### config.mk
export PLATFORM = asap7
export DESIGN_NAME = minterm_sweep_flat
export DESIGN_NICKNAME = d
export VERILOG_FILES = /design/src/rtl/minterm_sweep_pkg.sv /design/src/rtl/minterm_sweep_if.sv /design/src/rtl/minterm_sweep_settle_cnt.sv /design/src/rtl/minterm_sweep.sv /design/src/flat_wrapper.sv
export SDC_FILE = /design/constraint.sdc
export NUM_CORES = 1
export LEC_CHECK = 0
export BUFFER_PORTS_ARGS = -buffer_cell BUFx2_ASAP7_75t_R
export CORE_ASPECT_RATIO = 1.75
export CORE_MARGIN = 1
export CORE_UTILIZATION = 57
export CORNER = WC
export CTS_CLUSTER_SIZE = 10
export DETAILED_ROUTE_END_ITERATION = 8
export PLACE_DENSITY = 0.88
export SETUP_SLACK_MARGIN = 2.0
export SYNTH_ARGS = -nofsm -noshare
export SYNTH_HDL_FRONTEND = slang
export SYNTH_SLANG_ARGS = --single-unit
export TNS_END_PERCENT = 10
### constraint.sdc
# times in ps, capacitances in fF
create_clock -name Clk -period 473 [get_ports Clk]
set_input_delay 47.3 -clock Clk [delete_from_list [all_inputs] [get_ports Clk]]
set_output_delay 47.3 -clock Clk [all_outputs]
set_load 2 [all_outputs]
### src/rtl/minterm_sweep_pkg.sv
// Shared types and constants for the minterm sweep stimulus/capture block.
package minterm_pkg;

  localparam int unsigned NUM_MINTERMS = 16;
  localparam int unsigned IDX_W        = 4;

  localparam logic [NUM_MINTERMS-1:0] EXPECT_DEFAULT = 16'h0DD0;

  typedef enum logic [1:0] {
    IDLE,
    SETTLE,
    SAMPLE,
    DONE
  } state_t;

endpackage

### src/rtl/minterm_sweep_if.sv
// Stimulus/capture bundle between minterm_sweep (master) and the block under sweep.
// Match exists only when MINTERM_SWEEP_CHECK_EN is defined.
interface minterm_sweep_if;
  import minterm_pkg::*;

  logic                    Start;
  logic                    Abort;
  logic                    F;
  logic                    En;
  logic                    A;
  logic                    B;
  logic                    C;
  logic                    D;
  logic                    Busy;
  logic                    Done;
  logic [NUM_MINTERMS-1:0] Table;
`ifdef MINTERM_SWEEP_CHECK_EN
  logic                    Match;
`endif

`ifdef MINTERM_SWEEP_CHECK_EN
  modport master (
    input  Start, Abort, F,
    output En, A, B, C, D, Busy, Done, Table, Match
  );
  modport slave (
    output Start, Abort, F,
    input  En, A, B, C, D, Busy, Done, Table, Match
  );
`else
  modport master (
    input  Start, Abort, F,
    output En, A, B, C, D, Busy, Done, Table
  );
  modport slave (
    output Start, Abort, F,
    input  En, A, B, C, D, Busy, Done, Table
  );
`endif

endinterface

### src/rtl/minterm_sweep_settle_cnt.sv
// Loadable down-counter with clear; tc flags a zero count (end of settle dwell).
module settle_cnt #(
  parameter int unsigned W = 4
) (
  input  logic         clk,
  input  logic         rst,
  input  logic         clr,
  input  logic         load,
  input  logic         dec,
  input  logic [W-1:0] load_val,
  output logic         tc
);

  logic [W-1:0] cnt_q, cnt_d;

  always_comb begin
    cnt_d = cnt_q;
    if (clr)
      cnt_d = '0;
    else if (load)
      cnt_d = load_val;
    else if (dec && (cnt_q != '0))
      cnt_d = cnt_q - 1'b1;
  end

  always_ff @(posedge clk or posedge rst) begin
    if (rst)
      cnt_q <= '0;
    else
      cnt_q <= cnt_d;
  end

  assign tc = (cnt_q == '0);

endmodule

### src/rtl/minterm_sweep.sv
// Sweeps En/A..D through all 16 minterms, captures F into Table, pulses Done.
// Optional MINTERM_SWEEP_CHECK_EN adds a Match flag comparing Table to EXPECT.
module minterm_sweep
  import minterm_pkg::*;
#(
  parameter int unsigned SETTLE_CYC = 1
`ifdef MINTERM_SWEEP_CHECK_EN
  , parameter logic [NUM_MINTERMS-1:0] EXPECT = EXPECT_DEFAULT
`endif
) (
  input  logic           Clk,
  input  logic           Rst,
  minterm_sweep_if.master bus
);

  localparam logic [IDX_W-1:0] LAST_IDX = IDX_W'(NUM_MINTERMS - 1);

  state_t                  state_q, state_d;
  logic [IDX_W-1:0]        idx_q, idx_d;
  logic [NUM_MINTERMS-1:0] table_q, table_d;
  logic                    en_q, en_d;
  logic [IDX_W-1:0]        abcd_q, abcd_d;
  logic                    busy_q, busy_d;
  logic                    done_q, done_d;
  logic                    match_q, match_d;
  logic                    cnt_clr, cnt_load, cnt_dec, cnt_tc;

  settle_cnt #(.W(IDX_W)) u_settle_cnt (
    .clk      (Clk),
    .rst      (Rst),
    .clr      (cnt_clr),
    .load     (cnt_load),
    .dec      (cnt_dec),
    .load_val (IDX_W'(SETTLE_CYC - 1)),
    .tc       (cnt_tc)
  );

  always_comb begin
    state_d  = state_q;
    idx_d    = idx_q;
    table_d  = table_q;
    match_d  = match_q;
    cnt_clr  = 1'b0;
    cnt_load = 1'b0;
    cnt_dec  = 1'b0;

    unique case (state_q)
      IDLE: begin
        if (bus.Start && !bus.Abort) begin
          state_d  = SETTLE;
          idx_d    = '0;
          table_d  = '0;
          match_d  = 1'b0;
          cnt_load = 1'b1;
        end
      end
      SETTLE: begin
        if (cnt_tc)
          state_d = SAMPLE;
        else
          cnt_dec = 1'b1;
      end
      SAMPLE: begin
        table_d[idx_q] = bus.F;
        if (idx_q == LAST_IDX) begin
          state_d = DONE;
`ifdef MINTERM_SWEEP_CHECK_EN
          // Judged on the completed table so Match is valid alongside Done.
          match_d = (table_d == EXPECT);
`endif
        end else begin
          state_d  = SETTLE;
          idx_d    = idx_q + 1'b1;
          cnt_load = 1'b1;
        end
      end
      DONE: begin
        state_d = IDLE;
        idx_d   = '0;
      end
      default: state_d = IDLE;
    endcase

    // Abort overrides the transition but keeps a sample taken this cycle.
    if (bus.Abort && (state_q != IDLE)) begin
      state_d = IDLE;
      idx_d   = '0;
      match_d = 1'b0;
      cnt_clr = 1'b1;
    end

    en_d   = (state_d == SETTLE) || (state_d == SAMPLE);
    abcd_d = en_d ? idx_d : '0;
    busy_d = en_d;
    done_d = (state_d == DONE);
  end

  always_ff @(posedge Clk or posedge Rst) begin
    if (Rst) begin
      state_q <= IDLE;
      idx_q   <= '0;
      table_q <= '0;
      en_q    <= 1'b0;
      abcd_q  <= '0;
      busy_q  <= 1'b0;
      done_q  <= 1'b0;
      match_q <= 1'b0;
    end else begin
      state_q <= state_d;
      idx_q   <= idx_d;
      table_q <= table_d;
      en_q    <= en_d;
      abcd_q  <= abcd_d;
      busy_q  <= busy_d;
      done_q  <= done_d;
      match_q <= match_d;
    end
  end

  assign bus.En    = en_q;
  assign bus.A     = abcd_q[3];
  assign bus.B     = abcd_q[2];
  assign bus.C     = abcd_q[1];
  assign bus.D     = abcd_q[0];
  assign bus.Busy  = busy_q;
  assign bus.Done  = done_q;
  assign bus.Table = table_q;
`ifdef MINTERM_SWEEP_CHECK_EN
  assign bus.Match = match_q;
`else
  logic unused_match;
  assign unused_match = match_q;
`endif

endmodule
### src/flat_wrapper.sv
// flat-port wrapper written by rule: the top's interface ports become plain ports
module minterm_sweep_flat import minterm_pkg::*;
#(
  parameter int unsigned SETTLE_CYC = 1

)
  (Clk, Rst, bus_Start, bus_Abort, bus_F, bus_En, bus_A, bus_B, bus_C, bus_D, bus_Busy, bus_Done, bus_Table);
  minterm_sweep_if bus_i ();
  input  logic Clk;
  input  logic Rst;
  input wire logic [$bits(bus_i.Start)-1:0] bus_Start;
  input wire logic [$bits(bus_i.Abort)-1:0] bus_Abort;
  input wire logic [$bits(bus_i.F)-1:0] bus_F;
  output wire logic [$bits(bus_i.En)-1:0] bus_En;
  output wire logic [$bits(bus_i.A)-1:0] bus_A;
  output wire logic [$bits(bus_i.B)-1:0] bus_B;
  output wire logic [$bits(bus_i.C)-1:0] bus_C;
  output wire logic [$bits(bus_i.D)-1:0] bus_D;
  output wire logic [$bits(bus_i.Busy)-1:0] bus_Busy;
  output wire logic [$bits(bus_i.Done)-1:0] bus_Done;
  output wire logic [$bits(bus_i.Table)-1:0] bus_Table;
  assign bus_i.Start = bus_Start;
  assign bus_i.Abort = bus_Abort;
  assign bus_i.F = bus_F;
  assign bus_En = bus_i.En;
  assign bus_A = bus_i.A;
  assign bus_B = bus_i.B;
  assign bus_C = bus_i.C;
  assign bus_D = bus_i.D;
  assign bus_Busy = bus_i.Busy;
  assign bus_Done = bus_i.Done;
  assign bus_Table = bus_i.Table;
  minterm_sweep #(.SETTLE_CYC(SETTLE_CYC)) u_core (.Clk(Clk), .Rst(Rst), .bus(bus_i));
endmodule
==> impl_metrics.yaml <==
status:
  run_status: "completed"
sta:
  setup_viol: 0
  rsz0062_at_grt: "false"
  maxSlewViolCount: 0
  fmax_ghz: 2.48
  tns_ps: 0
  slew_headroom_pct: 34.7
  finalCritPeriodShare_pct: 85.3
  fin_skew_ps: 5.93
  final-hold-violation-count: 0
  finalCriticalPeriod_ps: 404
  tightest_slew_ps: 209
  holdWs_ps: 17.8
synthesis:
  avgSynthCellArea_um2: 0.139
  yosysUniqueCellTypes: 30
  synth-seq-cells: 32
  yosys.area_share.adder_pct: 0
  ys.flop_type: "DFFASRHQNx1"
  synth_comb_area_leader: "simple AND/OR/NAND/NOR gates"
  synth_compound_area_share_pct: 19.2
  netlist_area_um2: 26.3
  synthArstFlopShare_pct: 100
  synth_warnings: 1
  yosysSeqAreaShare_pct: 46.1
  syn_inst: 189
  synth_simple_gate_area_share_pct: 23.9
  synthXorXnorAreaFrac_pct: 0.609
routing:
  routed-wl-m3_um: 281
  dr.pass1.iters: 2
  vias_per_cell: 5.98
  post_drt_wl_per_cell_um: 1.54
  drcViolationCount: 0
  drt-m2-wl_um: 145
  wl_m4_um: 29
  drt_first_iter_violations: 43
  vias: 1842
  totalWireLength_um: 473
  antenna_left: 0
worst_setup_path:
  end_kind: "flip-flop"
  crit_required_ps: 519
  crit_type: "flip-flop to flip-flop"
  crit_fanout: 11
  cp.arrival_ps: 450
  r2r_setup_slack_ps: 69
  rr_worst_depth: 4
  critPathLaunchType: "flip-flop"
place:
  io_buffers: 27
  place_congestion: 0.540
  place_hpwl_um: 365
cts:
  clkLatencyLatePin_ps: 74
  htreeDepth: 2
  cts_sinks: 32
  cts_inserted_buffers: 5
  cts_tree: "built"
  root_buffer: "BUFx2"
  clock_path_buffers: 2
  clkTransAtPathRegs_ps: 46
cells_and_area:
  fillers: 224
  nNetsFinal: 249
  n_antenna_cell: 0
  multi_input_area_um2: 11.5
  regArea_um2: 12.1
  drive_gt1_share_pct: 34.8
  syn_to_final_growth_pct: 19.3
power:
  p_leak_nw: 330
  power_density_nw_per_um2: 3280
  max-vdd-ir-drop_mv: 1.72
  power_w: 0.000103
floorplanning:
  io_pins: 28
  core_um2: 43.9
  row_count: 32
  die_width_um: 7.14
  die_height_um: 11.0
  start_util_pct: 60.0
  dieArea_um2: 78.4
global_routing:
  track_usage_pct: 7.79
  gr-total-overflow: 0
  grt_max_degree: 33
  grt_pass1_wl_um: 804
  grt_pass1_vias: 1799
worst_hold_path:
  hold_class: "input pin to async pin"
flow_run:
  drv_cap: 0
## layer usage
layer	up-vias	track usage [%]	share of wire [%]
M1	708	-	-
M2	1019	14.2	31
M3	89	18.2	59
M4	26	2.09	6.1
M5	0	2.85	3.6
M6	0	0	0
M7	-	0	0
## final cells by class
type,instances,share of cell area (%)
flip-flops and latches,32,38.6
multi-input cells,108,36.6
repair buffers,32,7.43
well taps,64,5.94
inverters,33,4.69
tie cells,32,4.46
clock buffers,7,2.27
## synth_stat cells (2+ instances only)
cell	number	share of area [%]
OA21x2	11	4.3
AND2x2	11	3.7
OAI21x1	2	0.89
AO32x1	8	3.5
AND4x2	2	0.89
BUFx2	10	2.8
AND4x1	5	1.9
OR4x2	2	0.89
BUFx3	4	1.3
AND5x1	3	1.3
AND3x1	11	3.7
OR2x2	9	3.0
INVx1	32	5.3
AOI21x1	6	2.7
NAND2x1	11	3.7
DFFASRHQNx1	32	46
NOR2x1	5	1.7
OR3x1	5	1.7
AOI211x1	6	4.0
OA211x2	4	1.8
## report_power, final
group / total [W] / switching (W) / internal [W]
logic: 0.0000238 / 0.0000154 / 0.00000813
registers: 0.0000399 / 0.00000133 / 0.0000385
clock network: 0.0000394 / 0.0000198 / 0.0000195
total: 0.000103 / 0.0000365 / 0.0000661
## flip-flops by register name, summed over array words and instances, names as in the netlist
signal and cells:
u_core.bus.Table 16, u_core.idx_q 4, u_core.bus.En 1, u_core.bus.Done 1
u_core.state_q 2, u_core.u_settle_cnt.cnt_q 4, u_core.abcd_q 4
## layout by cell type (no fill, tap or decap), types with 3 or more instances in the layout
cell type,count
AO32x1,8
NAND2x1,11
AND4x1,5
TIEHIx1,32
DFFASRHQNx1,32
AND5x1,3
AOI211x1,6
NOR2x1,5
INVx1,31
OA21x2,11
AND3x1,11
OR3x1,5
AOI21x1,6
AND2x2,11
BUFx2,37
OA211x2,4
OR2x2,9
## cell families after synthesis
logic type,count (synthesis)
AND/OR/NAND/NOR,67
AO/OA/AOI/OAI,40
other,1
XOR/XNOR,1
buffers and inverters,48
flip-flops,32
## what timing repair did
action                                  in CTS  in global routing
hold endpoints to repair                     1                  0
setup buffers                                0                  0
hold buffers                                 1                  0
resized for setup                            0                  0
endpoints found under the setup margin       0                  0
## worst paths after layout
| check | start | endpoint |
|---|---|---|
| worst max-delay path | u_core.state_q[1]$_DFF_PP0_ | u_core.abcd_q[0]$_DFF_PP0_ |
| worst min-delay path | Rst | u_core.bus.Table[7]$_DFFE_PP0P_ |
| worst max register to register | u_core.state_q[1]$_DFF_PP0_ | u_core.abcd_q[0]$_DFF_PP0_ |
| worst min register to register | u_core.bus.Table[14]$_DFFE_PP0P_ | u_core.bus.Table[14]$_DFFE_PP0P_ |
| max in group asynchronous | Rst | u_core.bus.Table[10]$_DFFE_PP0P_ |
| min in group Clk | bus_Abort | u_core.state_q[1]$_DFF_PP0_ |
## critical path: stages, from the launching register on
cell and delay (ps):
DFFASRHQNx1 138, NAND2x1 49, OR3x1 79, OA211x2 61, AND4x1 46
## through the flow
stage	instance area [um2]	util [%]	instances	setup WS, ps
after floorplan	27.7	-	220	122
after global placement	30.6	69.8	300	91.5
after detailed placement	30.6	69.8	300	83.5
after CTS	31.4	71.6	308	75.2
after global routing	31.4	71.6	308	60.2
final	31.4	71.6	308	69.3
(Power assumes the default switching activity.)
